[src/rtl/frame_buf_pkg.sv]
// Shared encodings and constants for the multi-buffer frame store.
package frame_buf_pkg;

    localparam int unsigned DROP_CNT_W = 16;

    typedef enum logic [1:0] {
        W_IDLE = 2'd0,
        W_FILL = 2'd1,
        W_DROP = 2'd2
    } wr_state_t;

    typedef enum logic {
        R_IDLE = 1'b0,
        R_READ = 1'b1
    } rd_state_t;

endpackage

[src/rtl/frame_buf_mem.sv]
// Simple dual-port RAM: one write port, one registered read port, one clock.
module frame_buf_mem #(
    parameter int unsigned DATA_WIDTH = 32,
    parameter int unsigned ADDR_W     = 4,
    parameter int unsigned DEPTH      = 16
) (
    input  logic                  wr_clk,
    input  logic                  reset,
    input  logic                  we,
    input  logic [ADDR_W-1:0]     waddr,
    input  logic [DATA_WIDTH-1:0] wdata,
    input  logic                  re,
    input  logic [ADDR_W-1:0]     raddr,
    output logic [DATA_WIDTH-1:0] rdata
);

    logic [DATA_WIDTH-1:0] mem [DEPTH];

    always_ff @(posedge wr_clk) begin
        if (we) begin
            mem[waddr] <= wdata;
        end
    end

    // Output register holds its word until the next read enable.
    always_ff @(posedge wr_clk) begin
        if (reset) begin
            rdata <= '0;
        end else if (re) begin
            rdata <= mem[raddr];
        end
    end

endmodule

[src/rtl/frame_buf_multi.sv]
// Multi-buffer fixed-length frame store with in-order readout.
// Optional macro FRAME_BUF_DROP_EN: frames offered while all buffers are full are consumed and counted.
module frame_buf_multi
    import frame_buf_pkg::*;
#(
    parameter  int unsigned DATA_WIDTH = 32,
    parameter  int unsigned ADDR_WIDTH = 3,
    parameter  int unsigned NUM_BUFS   = 2,
    localparam int unsigned BUF_W      = $clog2(NUM_BUFS)
) (
    input  logic                  wr_clk,
    input  logic                  reset,
    input  logic                  wr_valid,
    input  logic [DATA_WIDTH-1:0] wr_data,
    output logic                  wr_ready,
    input  logic                  rd_ready,
    output logic                  rd_valid,
    output logic [DATA_WIDTH-1:0] rd_data,
    output logic                  rd_last,
    output logic [BUF_W:0]        full_cnt,
    output logic [DROP_CNT_W-1:0] drop_cnt
);

    localparam int unsigned CNT_W       = BUF_W + 1;
    localparam int unsigned MEM_AW      = BUF_W + ADDR_WIDTH;
    localparam int unsigned FRAME_WORDS = 2 ** ADDR_WIDTH;
    localparam int unsigned MEM_DEPTH   = NUM_BUFS * FRAME_WORDS;

    function automatic logic [BUF_W-1:0] buf_adv(input logic [BUF_W-1:0] b);
        return (b == BUF_W'(NUM_BUFS - 1)) ? '0 : b + BUF_W'(1);
    endfunction

    wr_state_t             wr_state;
    rd_state_t             rd_state;
    logic [BUF_W-1:0]      wr_buf;
    logic [BUF_W-1:0]      rd_buf;
    logic [ADDR_WIDTH-1:0] wr_addr;
    logic [ADDR_WIDTH-1:0] rd_addr;
    logic [CNT_W-1:0]      full_cnt_nxt;

    logic wr_fire;
    logic wr_commit;
    logic drop_start;
    logic idle_ready;
    logic mem_we;
    logic rd_release;
    logic rd_start;
    logic rd_next_frame;
    logic rd_step;
    logic mem_re;
    logic [MEM_AW-1:0] mem_raddr;

    assign wr_fire    = wr_valid && wr_ready;
    assign wr_commit  = wr_fire && (wr_state == W_FILL) && (wr_addr == '1);
    assign mem_we     = wr_fire && ((wr_state == W_FILL) || ((wr_state == W_IDLE) && !drop_start));
    assign rd_release = rd_valid && rd_ready && rd_last;

    // Completion and release on the same edge cancel out.
    assign full_cnt_nxt = full_cnt + CNT_W'(wr_commit) - CNT_W'(rd_release);

`ifdef FRAME_BUF_DROP_EN
    logic [DROP_CNT_W-1:0] drop_q;

    assign drop_start = (full_cnt == CNT_W'(NUM_BUFS));
    assign idle_ready = 1'b1;
    assign drop_cnt   = drop_q;

    always_ff @(posedge wr_clk) begin
        if (reset) begin
            drop_q <= '0;
        end else if (wr_fire && (wr_state == W_DROP) && (wr_addr == '1) && (drop_q != '1)) begin
            drop_q <= drop_q + DROP_CNT_W'(1);
        end
    end
`else
    assign drop_start = 1'b0;
    assign idle_ready = (full_cnt_nxt < CNT_W'(NUM_BUFS));
    assign drop_cnt   = '0;
`endif

    // Write FSM; wr_ready is registered from next-cycle occupancy.
    always_ff @(posedge wr_clk) begin
        if (reset) begin
            wr_state <= W_IDLE;
            wr_buf   <= '0;
            wr_addr  <= '0;
            full_cnt <= '0;
            wr_ready <= 1'b0;
        end else begin
            full_cnt <= full_cnt_nxt;
            case (wr_state)
                W_IDLE: begin
                    if (wr_fire) begin
                        wr_addr  <= ADDR_WIDTH'(1);
                        wr_state <= drop_start ? W_DROP : W_FILL;
                        wr_ready <= 1'b1;
                    end else begin
                        wr_ready <= idle_ready;
                    end
                end
                W_FILL, W_DROP: begin
                    if (wr_fire) begin
                        if (wr_addr == '1) begin
                            wr_addr  <= '0;
                            wr_state <= W_IDLE;
                            wr_ready <= idle_ready;
                            if (wr_state == W_FILL) begin
                                wr_buf <= buf_adv(wr_buf);
                            end
                        end else begin
                            wr_addr <= wr_addr + ADDR_WIDTH'(1);
                        end
                    end
                end
                default: begin
                    wr_state <= W_IDLE;
                    wr_addr  <= '0;
                end
            endcase
        end
    end

    assign rd_start      = (rd_state == R_IDLE) && (full_cnt != '0);
    assign rd_next_frame = rd_release && (full_cnt_nxt != '0);
    assign rd_step       = (rd_state == R_READ) && rd_valid && rd_ready && !rd_last;
    assign mem_re        = rd_start || rd_next_frame || rd_step;

    always_comb begin
        mem_raddr = {rd_buf, rd_addr};
        if (rd_next_frame) begin
            mem_raddr = {buf_adv(rd_buf), ADDR_WIDTH'(0)};
        end else if (rd_start) begin
            mem_raddr = {rd_buf, ADDR_WIDTH'(0)};
        end
    end

    // Read FSM; rd_addr is the next word to fetch into the output register.
    always_ff @(posedge wr_clk) begin
        if (reset) begin
            rd_state <= R_IDLE;
            rd_buf   <= '0;
            rd_addr  <= '0;
            rd_valid <= 1'b0;
            rd_last  <= 1'b0;
        end else begin
            case (rd_state)
                R_IDLE: begin
                    if (rd_start) begin
                        rd_state <= R_READ;
                        rd_valid <= 1'b1;
                        rd_last  <= 1'b0;
                        rd_addr  <= ADDR_WIDTH'(1);
                    end
                end
                R_READ: begin
                    if (rd_valid && rd_ready) begin
                        if (rd_last) begin
                            rd_buf <= buf_adv(rd_buf);
                            if (rd_next_frame) begin
                                rd_valid <= 1'b1;
                                rd_last  <= 1'b0;
                                rd_addr  <= ADDR_WIDTH'(1);
                            end else begin
                                rd_state <= R_IDLE;
                                rd_valid <= 1'b0;
                                rd_last  <= 1'b0;
                                rd_addr  <= '0;
                            end
                        end else begin
                            rd_last <= (rd_addr == '1);
                            rd_addr <= rd_addr + ADDR_WIDTH'(1);
                        end
                    end
                end
                default: begin
                    rd_state <= R_IDLE;
                    rd_valid <= 1'b0;
                    rd_last  <= 1'b0;
                end
            endcase
        end
    end

    frame_buf_mem #(
        .DATA_WIDTH (DATA_WIDTH),
        .ADDR_W     (MEM_AW),
        .DEPTH      (MEM_DEPTH)
    ) u_mem (
        .wr_clk (wr_clk),
        .reset  (reset),
        .we     (mem_we),
        .waddr  ({wr_buf, wr_addr}),
        .wdata  (wr_data),
        .re     (mem_re),
        .raddr  (mem_raddr),
        .rdata  (rd_data)
    );

endmodule

[config.mk]
export PLATFORM = ihp-sg13g2
export DESIGN_NAME = frame_buf_multi
export DESIGN_NICKNAME = d
export VERILOG_FILES = /design/src/rtl/frame_buf_pkg.sv /design/src/rtl/frame_buf_mem.sv /design/src/rtl/frame_buf_multi.sv
export SDC_FILE = /design/constraint.sdc
export NUM_CORES = 1
export LEC_CHECK = 0
export BUFFER_PORTS_ARGS = -buffer_cell sg13g2_buf_2
export CORE_MARGIN = 18
export CORE_UTILIZATION = 55
export DETAILED_ROUTE_END_ITERATION = 12
export GPL_TIMING_DRIVEN = 1
export PLACE_DENSITY_LB_ADDON = 0.12
export SLEW_MARGIN = 5
export SYNTH_ARGS = -nofsm -noshare
export SYNTH_HDL_FRONTEND = slang
export SYNTH_SLANG_ARGS = --single-unit
export TNS_END_PERCENT = 5
[constraint.sdc]
create_clock -name wr_clk -period 1.35 [get_ports wr_clk]
set_input_delay 0.2025 -clock wr_clk [delete_from_list [all_inputs] [get_ports wr_clk]]
set_output_delay 0.2025 -clock wr_clk [all_outputs]
set_load 0.05 [all_outputs]
After elaboration in Yosys (flattened, before gate mapping). Memories as Yosys holds them, arrays and structs flattened. A register that Yosys moved wholly into a read port is not among the register bits. Index checks and enable logic that the tools add are counted.

Register bits after elaboration: 16. Bits in latches: 0. Bits in writable memories: 512. Memory bits (read-only): 0. Bits of input ports: 36. Output and inout bits: 53. Logic and storage cells: 92. Memories: 1.

Add/subtract/negate cells: 6. Multipliers: 0. Divide/modulo/power cells: 0. Magnitude comparators: 1. Equal/unequal tests: 10. Shift-type cells: 0. Mux-type cells: 36. Bitwise logic cells: 1. Reductions and logical operators: 27.

Memories: u_mem.mem (words 16, bits a word 32, rd ports 1, clocked after memory_dff 1, write ports 1, RTL line frame_buf_mem.sv:17) `logic [DATA_WIDTH-1:0] mem [DEPTH];`.

Operators with widths (number): 2-to-1 mux 3 bit (7); 2-to-1 mux 1 bit (18); case mux 3 bit (2 select lines) (2); AND reduction 3 bit (4); logical AND 1 bit (11); != test 2 bit (second input constant) (5); case mux 1 bit (2 select lines) (4); adder 3 x 1 -> 3 bit (second input constant) (2); equality test 3 bit (second input constant) (2); 2-to-1 mux 2 bit (3); nonzero test 2 bit (3); 2-to-1 mux 4 bit (1); case mux 2 bit (2 select lines) (1); AND reduction 2 bit (2); AND reduction 4 bit (1); logical OR 1 bit (3); adder 1 bit (second input constant) (2); adder 2 x 1 -> 2 bit (1); equality test 2 x 1 -> 1 bit (second input constant) (1); equality test 2 bit (second input constant) (1); logical NOT 2 bit (1); < comparator 2 bit (second input constant) (1); != test 2 x 1 -> 1 bit (second input constant) (1); OR reduction 2 bit (1); other kinds (3) (3).

Depth between registers and ports, before layout. Gate-level depths: netlist of the first run.

Depth in word-level cells: 11. Gate-level depth with buffers: 11. Gate-level depth less buffers: 7.

By module. From an unflattened synthesis of the first run, not the netlist that was laid out.

Cell total of the unflattened synthesis: 2153. Area total of the unflattened synthesis: 49613.5 sq um.

Modules (own cells, without submodules): frame_buf_mem (times used 1, cells each 2007, area an instance 47702.9 sq um, seq. area each 26649.9 sq um); frame_buf_multi (times used 1, cells each 146, area an instance 1910.6 sq um, seq. area each 734.8 sq um).

Least setup slack after synthesis of the first run. No wires, ideal clock.

Path kind: register to register. From: reg rd_last. To: reg u_mem.rdata[0], read port of u_mem.mem. Setup time: 127 ps. Arrival: 1401 ps. Data required time: 1223 ps. Slack: -178 ps. Stages on the path, launching flop included: 11. Buffers on the path: 3. Clock period less this slack: 1528 ps. Path through: dfrbpq_1 buf_4 nand3_1 buf_1 a21oi_1 nand3_1 xnor2_1 nor3_2 buf_8 o21ai_1 o21ai_1.

Cells in the longest elaborated chain, start to end: 6. Elaborated cells between the ends (all ways): 9. Classes of those cells: add/sub (1); mux (1); reduce/logical (7).

RTL lines: start: declaration (RTL line frame_buf_multi.sv:19) `output logic rd_last,`; start signal: assignment (RTL line frame_buf_multi.sv:170) `rd_last <= (rd_addr == '1);`; logical AND 1 bit (RTL line frame_buf_multi.sv:56) `assign rd_release = rd_valid && rd_ready && rd_last;`; subtractor 2 x 1 -> 2 bit (RTL line frame_buf_multi.sv:59) `assign full_cnt_nxt = full_cnt + CNT_W'(wr_commit) - CNT_W'(rd_release);`; nonzero test 2 bit (RTL line frame_buf_multi.sv:124) `assign rd_next_frame = rd_release && (full_cnt_nxt != '0);`; logical AND 1 bit (RTL line frame_buf_multi.sv:124); logical OR 1 bit (2 in series) (RTL line frame_buf_multi.sv:126) `assign mem_re = rd_start || rd_next_frame || rd_step;`; end: declaration (RTL line frame_buf_mem.sv:14) `output logic [DATA_WIDTH-1:0] rdata`.

Several ways; a longest one is shown, not always the timed one. A chain may end at the register's enable or synchronous reset.

Final worst setup path of the first run.
From: reg wr_addr[0]. To: reg u_mem.rdata[23], read port of u_mem.mem.

Cells in the longest elaborated chain, start to end: 8. Elaborated cells between the ends (all ways): 9. Classes of those cells: add/sub (2); eq/ne (1); mux (1); reduce/logical (5).

RTL lines: start: declaration (RTL line frame_buf_multi.sv:37) `logic [ADDR_WIDTH-1:0] wr_addr;`; start signal: assignment (RTL line frame_buf_multi.sv:111) `wr_addr <= wr_addr + ADDR_WIDTH'(1);`; equality test 3 bit (*) (RTL line frame_buf_multi.sv:54) `assign wr_commit = wr_fire && (wr_state == W_FILL) && (wr_addr == '1);`; logical AND 1 bit (*) (RTL line frame_buf_multi.sv:54); adder 2 x 1 -> 2 bit (*) (RTL line frame_buf_multi.sv:59); subtractor 2 x 1 -> 2 bit (*) (RTL line frame_buf_multi.sv:59); nonzero test 2 bit (*) (RTL line frame_buf_multi.sv:124); logical AND 1 bit (*) (RTL line frame_buf_multi.sv:124); logical OR 1 bit (2 in series) (RTL line frame_buf_multi.sv:126).

Mark *: on every way between the ends. The rest lies on a longest branch, timed or not.

==> flow_metrics.tcl, run 1 <==
set metrics [dict create \
    status "complete, but fails checks" \
    violations "fanout limit, setup timing" \
    whs_ns 0.0766 \
    core_area_um2 88000 \
    worst_pin_slew_ns 0.378 \
    vdd_drop_max_mv 11.6 \
    fp.dieW_um 335 \
    synth.distinct_cells 35 \
    start_util_pct 56.0 \
    ys_warn_count 1 \
    max_slew_margin_pct 84.9 \
    p_leak_nw 2090 \
    worst_slack_ns -0.275 \
    vias 19000 \
    syn_area_um2 49300 \
    drtPass1Iterations 5 \
    hpwl_mm 75.7 \
    clock_skew_ns 0.0163 \
    tapCellCount 0 \
    num_rows 78 \
    grt_max_degree 17 \
    ys_ff_latch 559 \
    route.metal4.wl_mm 3.05 \
    crit_arrival_ns 1.83 \
    wl_metal2_mm 54.1 \
    drt_wl_total_mm 102 \
    period_share_pct 120 \
    wl_metal3_mm 45.1 \
    vias_per_cell 6.04 \
    period_minus_slack_ns 1.62 \
    post_route_cells_drive_above_1_share_pct 14.9 \
    root_buffer "buf_16" \
    drt_iter0_drc 1085 \
    synthXorXnorAreaFrac_pct 0.177 \
    path_clk_slew_ns 0.03 \
    grt_setup_unrepaired "yes" \
    gr-usage-all-layers_pct 11.7 \
    grt.overflow.total 0 \
    gp_routability_congestion 0.458 \
    critPathLaunchType "flop" \
    hold_class "input pin to flop" \
    diodes 0 \
    grt_pass1_vias 19800 \
    ff2ff_path_depth 12 \
    antenna_found_initial 0 \
    detail_route.drc_violations 0 \
    cts_sinks 559 \
    synth_comb_area_leader "multiplexers" \
    drv_fanout 1 \
    io_pins 89 \
    syn_area_per_cell_um2 22.3 \
    dieArea_um2 112000 \
    die_h_um 335 \
    synthCells 2205 \
    crit_slowest_cell "and4_2" \
    crit_path_end_kind "flop" \
    clock_path_buffers 3 \
    synth_compound_area_share_pct 8.58 \
    final_cell_mix "618 x mux2_1, 559 x tiehi, 552 x dfrbpq_1" \
    drv_cap 0 \
    worst_path_dominant_cell_family "buffers and inverters" \
    layout_commonest_cell "mux2_1" \
    port_buffers 72 \
    cts_made_buffers 87 \
    syn_to_final_growth_pct 28.1 \
    wl_per_cell_um 32.6 \
    required_ns 1.55 \
    clk_latency_ns 0.34 \
    ys.flop_type "dfrbpq_1" \
    path_max_fanout 4 \
    fmax_mhz 615 \
    ant_nets 0 \
    setup_viol 70 \
    min_path_cells 2 \
    path_class "flop to flop" \
    powerDensity_nw_per_um2 640 \
    yosysSeqAreaShare_pct 55.6 \
    cp.depth 12 \
    cts.htree.levels 4 \
    synth_simple_gate_area_share_pct 4.02 \
    final-hold-violation-count 0 \
    final.setup.tns_ns -7.23 \
    p_total_mw 40.4 \
    cts_tree "built" \
    synth.area.mux_share_pct 26.1 \
    maxSlewViolCount 0 \
    grt_pass1_wl_mm 152 \
    crit_buf_inv 5 \
    nets 3166 \
    path_cells "and4_2 > a21oi_2 > a221oi_1 > o21ai_1 > buf_2 > buf_2 > nor3_2 > buf_8 > buf_2 > buf_8 > o21ai_1 > o21ai_1" \
    max_stage_delay_ns 0.21 \
]
-- synthesized netlist by cell type, types with 17 or more instances --
library cell | count | area (um^2)
a21o_1 | 24 | 305
a21oi_1 | 161 | 1460
a221oi_1 | 45 | 653
a22oi_1 | 44 | 477
buf_1 | 169 | 1230
buf_2 | 57 | 517
buf_4 | 27 | 392
dfrbpq_1 | 559 | 27400
inv_1 | 50 | 272
mux2_1 | 618 | 11200
mux4_1 | 43 | 1640
nand2_1 | 68 | 494
nand2b_1 | 17 | 154
nand3_1 | 28 | 254
nor2_1 | 81 | 588
nor3_1 | 20 | 181
o21ai_1 | 145 | 1320
-- layer usage --
layer	vias to the layer above	global-route usage [%]	share of wire, %
Metal1	9662	-	-
Metal2	8841	29.0	53
Metal3	453	18.8	44
Metal4	6	0.271	3.0
Metal5	-	0	0.070
-- worst register-to-register path, stage by stage, from the launching register on --
cell and delay (ns):
dfrbpq_1 0.19, and4_2 0.21, a21oi_2 0.07, a221oi_1 0.18
o21ai_1 0.09, buf_2 0.12, buf_2 0.09, nor3_2 0.12
buf_8 0.12, buf_2 0.08, buf_8 0.07, o21ai_1 0.04
o21ai_1 0.09
-- final timing paths --
| kind | from | slack, ns | to |
|---|---|---|---|
| worst max-delay path | wr_addr[0] | -0.27 | u_mem.rdata[23] |
| worst min-delay path | wr_data[25] | 0.08 | u_mem.mem[11][25] |
| worst max register to register | wr_addr[0] | -0.27 | u_mem.rdata[23] |
| worst min register to register | u_mem.mem[14][18] | 0.31 | u_mem.mem[14][18] |
-- power breakdown --
part / switching (mW) / internal [mW]
registers: 0.216 / 23.1
logic: 0.776 / 0.687
clock network: 5.16 / 10.4
total: 6.15 / 34.3
-- logic make-up after synthesis --
| family | count (synthesis) |
|---|---|
| mux | 661 |
| flops | 559 |
| other cells | 2 |
| xor+xnor | 6 |
| buf+inv | 316 |
| simple gates | 241 |
| compound gates | 420 |
-- stage by stage --
stage	worst slack, ns	util [%]	cells	area [um^2]
floorplan	-0.0645	-	2778	53400
CTS	-0.215	71.3	3131	62800
detailed placement	-0.248	65.7	3024	57900
global route	-0.400	71.7	3139	63100
global placement	-0.219	65.7	3024	57900
finish	-0.275	71.7	3139	63100
-- layout make-up --
type	count	area [um^2]
clock buffers	97	4400
clock inverters	1	5.44
fillers	3601	24900
inverters	50	272
multi-input cells	1328	19300
flip-flops and latches	559	27400
tie cells	575	4170
repair buffers	529	7590
-- what timing repair did --
action	4_1_cts	5_1_grt
hold endpoints to repair	0	1
setup buffers	10	9
setup endpoints to repair	229	502
hold buffers	0	1
gates resized for setup	54	41
pin swaps	32	19
-- flip-flops by register name, summed over array words and instances, names as in the netlist --
signal and count:
rd_valid 1, rd_state 1, wr_state 1, wr_addr 3, rd_buf 1, full_cnt 2
u_mem.mem 512, rd_addr 3, rd_last 1, wr_buf 1, u_mem.rdata 32, wr_ready 1
Power figures use the tool's default switching activity.
==> inputs of run 2 (changes only) <==
Settings changed: SKIP_LAST_GASP set to 1.
==> flow_metrics.tcl, run 2 (synthesized netlist as in run 1, its figures left out) <==
set metrics [dict create \
    status "complete, but fails checks" \
    violations "fanout limit, setup timing" \
    clock_path_buffers 3 \
    vias_per_cell 6.02 \
    vdd_drop_max_mv 11.6 \
    port_buffers 72 \
    worst_path_dominant_cell_family "compound AO/OA/AOI/OAI gates" \
    grt_pass1_vias 19800 \
    gr-usage-all-layers_pct 11.7 \
    crit_buf_inv 5 \
    diodes 0 \
    clock_skew_ns 0.0165 \
    maxSlewViolCount 0 \
    final.setup.tns_ns -20.76 \
    drt_iter0_drc 1036 \
    final_cell_mix "618 x mux2_1, 559 x tiehi, 552 x dfrbpq_1" \
    max_stage_delay_ns 0.21 \
    worst_pin_slew_ns 0.405 \
    path_max_fanout 4 \
    path_cells "and4_2 > a21oi_2 > a221oi_1 > o21ai_1 > buf_2 > buf_2 > nor3_2 > buf_8 > buf_2 > buf_8 > o21ai_1 > o21ai_1" \
    fin_area_um2 62800 \
    core_area_um2 88000 \
    gp_routability_congestion 0.458 \
    syn_to_final_growth_pct 27.5 \
    crit_arrival_ns 1.83 \
    crit_path_end_kind "flop" \
    path_class "flop to flop" \
    grt_setup_unrepaired "yes" \
    antenna_found_initial 0 \
    cts_tree "built" \
    final-hold-violation-count 0 \
    nets 3165 \
    largest-register "u_mem.mem" \
    fmax_mhz 615 \
    powerDensity_nw_per_um2 643 \
    setup_viol 303 \
    io_pins 89 \
    largest_reg_flops 512 \
    drv_fanout 1 \
    worst_slack_ns -0.275 \
    dp_slack_ns -0.248 \
    cts.htree.levels 4 \
    grt.overflow.total 0 \
    vias 18900 \
    wl_per_cell_um 32.6 \
    clk_latency_ns 0.35 \
    max_slew_margin_pct 83.8 \
    hpwl_mm 75.7 \
    grt_max_degree 17 \
    whs_ns 0.0751 \
    num_rows 78 \
    period_share_pct 120 \
    n_fill_cell 3607 \
    dieArea_um2 112000 \
    detail_route.drc_violations 0 \
    grt_pass1_wl_mm 152 \
    period_minus_slack_ns 1.62 \
    layout_commonest_cell "mux2_1" \
    critPathLaunchType "flop" \
    post_route_cells_drive_above_1_share_pct 14.1 \
    path_clk_slew_ns 0.03 \
    cts_made_buffers 87 \
    fp.dieW_um 335 \
    drtPass1Iterations 5 \
    required_ns 1.55 \
    root_buffer "buf_16" \
    placed_area_um2 57900 \
    hold_class "input pin to flop" \
    drv_cap 0 \
    crit_slowest_cell "and4_2" \
    start_util_pct 56.0 \
    largestRegisters "u_mem.mem (512), u_mem.rdata (32)" \
    tapCellCount 0 \
    cts_sinks 559 \
    p_leak_nw 2110 \
    die_h_um 335 \
    drt_wl_total_mm 102 \
    ant_nets 0 \
]
run 2: changes by cell type in the layout (fill, tap and decap cells not counted), moves of 2 or more:
cell and delta:
nor2_2 -7, and2_2 -2, nand2_2 -3, nand2_1 +3, buf_1 +12, buf_8 -9
nor2_1 +7, buf_16 -2, and2_1 +2
run 2: worst register-to-register path, stage delays in order, from the launching register on:
cell and delay [ns]:
dfrbpq_1 0.18, and4_2 0.21, a21oi_2 0.07, a221oi_1 0.19, o21ai_1 0.09, buf_2 0.12
buf_2 0.09, nor3_2 0.12, buf_8 0.12, buf_2 0.08, buf_8 0.07, o21ai_1 0.04
o21ai_1 0.09
run 2: final timing paths:
| path | startpoint | end | slack, ns | cells after the start |
|---|---|---|---|---|
| max | wr_addr[0] | u_mem.rdata[23] | -0.27 | 12 |
| min | wr_data[25] | u_mem.mem[11][25] | 0.08 | 2 |
| max reg2reg | wr_addr[0] | u_mem.rdata[23] | -0.27 | 12 |
| min reg2reg | u_mem.rdata[8] | u_mem.rdata[8] | 0.31 | 2 |
run 2: report_power, final:
part	switching [mW]	internal (mW)	total, mW
clock	5.16	10.4	15.6
combinational	0.769	0.677	1.45
sequential	0.217	23.1	23.4
run 2: timing repair:
| action | CTS | global route |
|---|---|---|
| hold buffers | 0 | 1 |
| pin swaps | 28 | 17 |
| resized for setup | 33 | 16 |
| endpoints found under the hold margin | 0 | 1 |
| setup buffers | 10 | 7 |
| setup endpoints to repair | 229 | 500 |
run 2: through the flow:
step,utilization [%],std cells,power (mW)
after floorplan,-,2778,24.5
after global placement,65.7,3024,24.9
after detailed placement,65.7,3024,24.9
after CTS,71.2,3131,40.4
after global routing,71.4,3138,41.3
final,71.4,3138,40.4
run 2: cell type report:
class,instances,area [um^2],share of cell area (%)
clock inverters,1,5.44,0.00866
inverters,50,272,0.433
tie cells,575,4170,6.64
multi-input cells,1328,19200,30.6
clock buffers,97,4400,7.00
repair buffers,528,7350,11.7
flip-flops and latches,559,27400,43.6
run 2: layer usage:
layer	track usage, %	wire, um	vias up
Metal3	18.7	45000	402
Metal4	0.271	3020	5
Metal2	28.9	54200	8839
Metal5	0	21	-
Metal1	-	-	9660
==> inputs of run 3 (changes only) <==
Settings changed: SYNTH_HIERARCHICAL set to 1.
==> flow_metrics.tcl, run 3 <==
set metrics [dict create \
    status "complete, but fails checks" \
    violations "fanout limit, setup timing" \
    cts_sinks 559 \
    ant_nets 0 \
    start_util_pct 55.4 \
    drv_cap 0 \
    max_slew_margin_pct 88.8 \
    num_rows 79 \
    synthDominantCellAreaShare_pct 55.2 \
    syn_to_final_growth_pct 24.7 \
    crit_slowest_cell "dfrbpq_2" \
    tapCellCount 0 \
    port_buffers 72 \
    wl_per_cell_um 31.0 \
    hold_class "input pin to flop" \
    crit_arrival_ns 2.04 \
    core_area_um2 89600 \
    netlist_top_cells_count "559 x dfrbpq_1, 520 x mux2_1, 203 x nand2b_1" \
    whs_ns 0.0855 \
    setup_viol 445 \
    path_max_fanout 8 \
    crit_path_end_kind "flop" \
    synthCells 2153 \
    drv_fanout 1 \
    crit_buf_inv 6 \
    clk_latency_ns 0.34 \
    fin_area_um2 61900 \
    worst_path_dominant_cell_family "buffers and inverters" \
    post_route_cells_drive_above_1_share_pct 15.2 \
    synthTopCellsByArea "dfrbpq_1 55%, mux2_1 19%, nand2b_1 3.7%" \
    drt_iter0_drc 835 \
    worst_pin_slew_ns 0.280 \
    largest_reg_flops 512 \
    yosys.area.top_type "dfrbpq_1" \
    grt_pass1_wl_mm 145 \
    worst_slack_ns -0.482 \
    p_total_mw 40.1 \
    grt.overflow.total 0 \
    max_stage_delay_ns 0.20 \
    io_pins 89 \
    clock_skew_ns 0.0146 \
    syn_area_per_cell_um2 23.0 \
    vias_per_cell 5.83 \
    stdcell_count 3101 \
    detail_route.drc_violations 0 \
    ys_ff_latch 559 \
    period_minus_slack_ns 1.83 \
    dieArea_um2 113000 \
    clock_path_buffers 3 \
    path_clk_slew_ns 0.02 \
    p_leak_nw 2260 \
    wl_metal3_mm 43.6 \
    path_class "flop to flop" \
    critPathLaunchType "flop" \
    die_h_um 336 \
    diodes 0 \
    fp.dieW_um 336 \
    ys_warn_count 4 \
    vdd_drop_max_mv 12.6 \
    grt_max_degree 17 \
    yosysMostFrequentCell "dfrbpq_1" \
    cts_tree "built" \
    vias 18100 \
    powerDensity_nw_per_um2 648 \
    fmax_mhz 546 \
    largest-register "u_mem/mem" \
    syn_area_um2 49600 \
    placed_area_um2 56700 \
    ys.flop_type "dfrbpq_1" \
    nets 3128 \
    layout_commonest_cell "tiehi" \
    gr-usage-all-layers_pct 11.1 \
    grt_pass1_vias 19200 \
    synth.distinct_cells 37 \
    cts.htree.levels 4 \
    yosysSeqAreaShare_pct 55.2 \
    drtPass1Iterations 5 \
    cts_made_buffers 87 \
    path_cells "nand4_1 > buf_4 > or2_1 > a221oi_1 > buf_2 > nor2_2 > buf_8 > buf_16 > buf_2 > buf_4 > nand2b_1 > o21ai_1 > a22oi_1 > nand4_1 > nand3_1" \
    required_ns 1.56 \
    antenna_found_initial 0 \
    hpwl_mm 71.5 \
    maxSlewViolCount 0 \
    route.metal4.wl_mm 2.61 \
    largestRegisters "u_mem/mem (512), u_mem/rdata (32)" \
    wl_metal2_mm 49.8 \
    final_cell_mix "559 x tiehi, 553 x dfrbpq_1, 520 x mux2_1" \
    post-place-cells 2983 \
    period_share_pct 136 \
    drt_wl_total_mm 96.0 \
    final-hold-violation-count 0 \
    gp_routability_congestion 0.473 \
    root_buffer "buf_16" \
    grt_setup_unrepaired "yes" \
]
==> run 3: logic make-up after synthesis <==
kind of cell	after synthesis	synth area share, %
flip-flops	559	55.2
multiplexers	548	21.2
AND/OR/NAND/NOR	511	9.22
AO/OA/AOI/OAI	276	5.44
buffers and inverters	253	8.84
XOR/XNOR	3	0.0878
other	3	0.0439
==> run 3: final timing paths <==
| check | from | to | slack, ns | depth (start not counted) |
|---|---|---|---|---|
| setup / recovery | wr_addr[1] | u_mem/rdata[27] | -0.48 | 15 |
| hold / removal | wr_data[22] | u_mem/mem[13][22] | 0.09 | 2 |
| setup reg to reg | wr_addr[1] | u_mem/rdata[27] | -0.48 | 15 |
| hold reg to reg | u_mem/rdata[15] | u_mem/rdata[15] | 0.31 | 2 |
==> run 3: layer usage <==
| layer | global-route usage (%) | vias up | share of wire (%) |
|---|---|---|---|
| Metal5 | 0 | - | 0 |
| Metal2 | 26.6 | 8356 | 52 |
| Metal4 | 0.157 | 0 | 2.7 |
| Metal3 | 18.5 | 340 | 45 |
| Metal1 | - | 9379 | - |
==> run 3: area by class of cell <==
cell class	count	area [um^2]
Tie cell	575	4170
Sequential cell	559	27400
Clock buffer	97	4400
Multi-Input combinational cell	1338	17900
Timing Repair Buffer	522	8000
Clock inverter	1	5.44
Fill cell	3846	27700
Inverter	9	50.8
==> run 3: stage by stage <==
stage / util (%) / setup slack (ns) / TNS, ns
2_1_floorplan: - / -0.467 / -11.55
3_3_place_gp: 63.2 / -0.638 / -83.89
3_5_place_dp: 63.2 / -0.658 / -96.40
4_1_cts: 68.9 / -0.450 / -49.81
5_1_grt: 69.1 / -0.582 / -98.23
6_report: 69.1 / -0.482 / -43.36
==> run 3: what timing repair did <==
item / CTS / global route
setup buffers: 16 / 7
hold buffers: 0 / 1
gates resized for setup: 63 / 17
setup endpoints to repair: 485 / 539
endpoints found under the hold margin: 0 / 1
pin swaps: 49 / 38
==> run 3: where the power goes <==
part	switching (mW)	internal (mW)	total, mW
Clock	5.05	10.4	15.5
Sequential	0.191	23.1	23.3
Combinational	0.659	0.612	1.27
Total	5.90	34.2	40.1
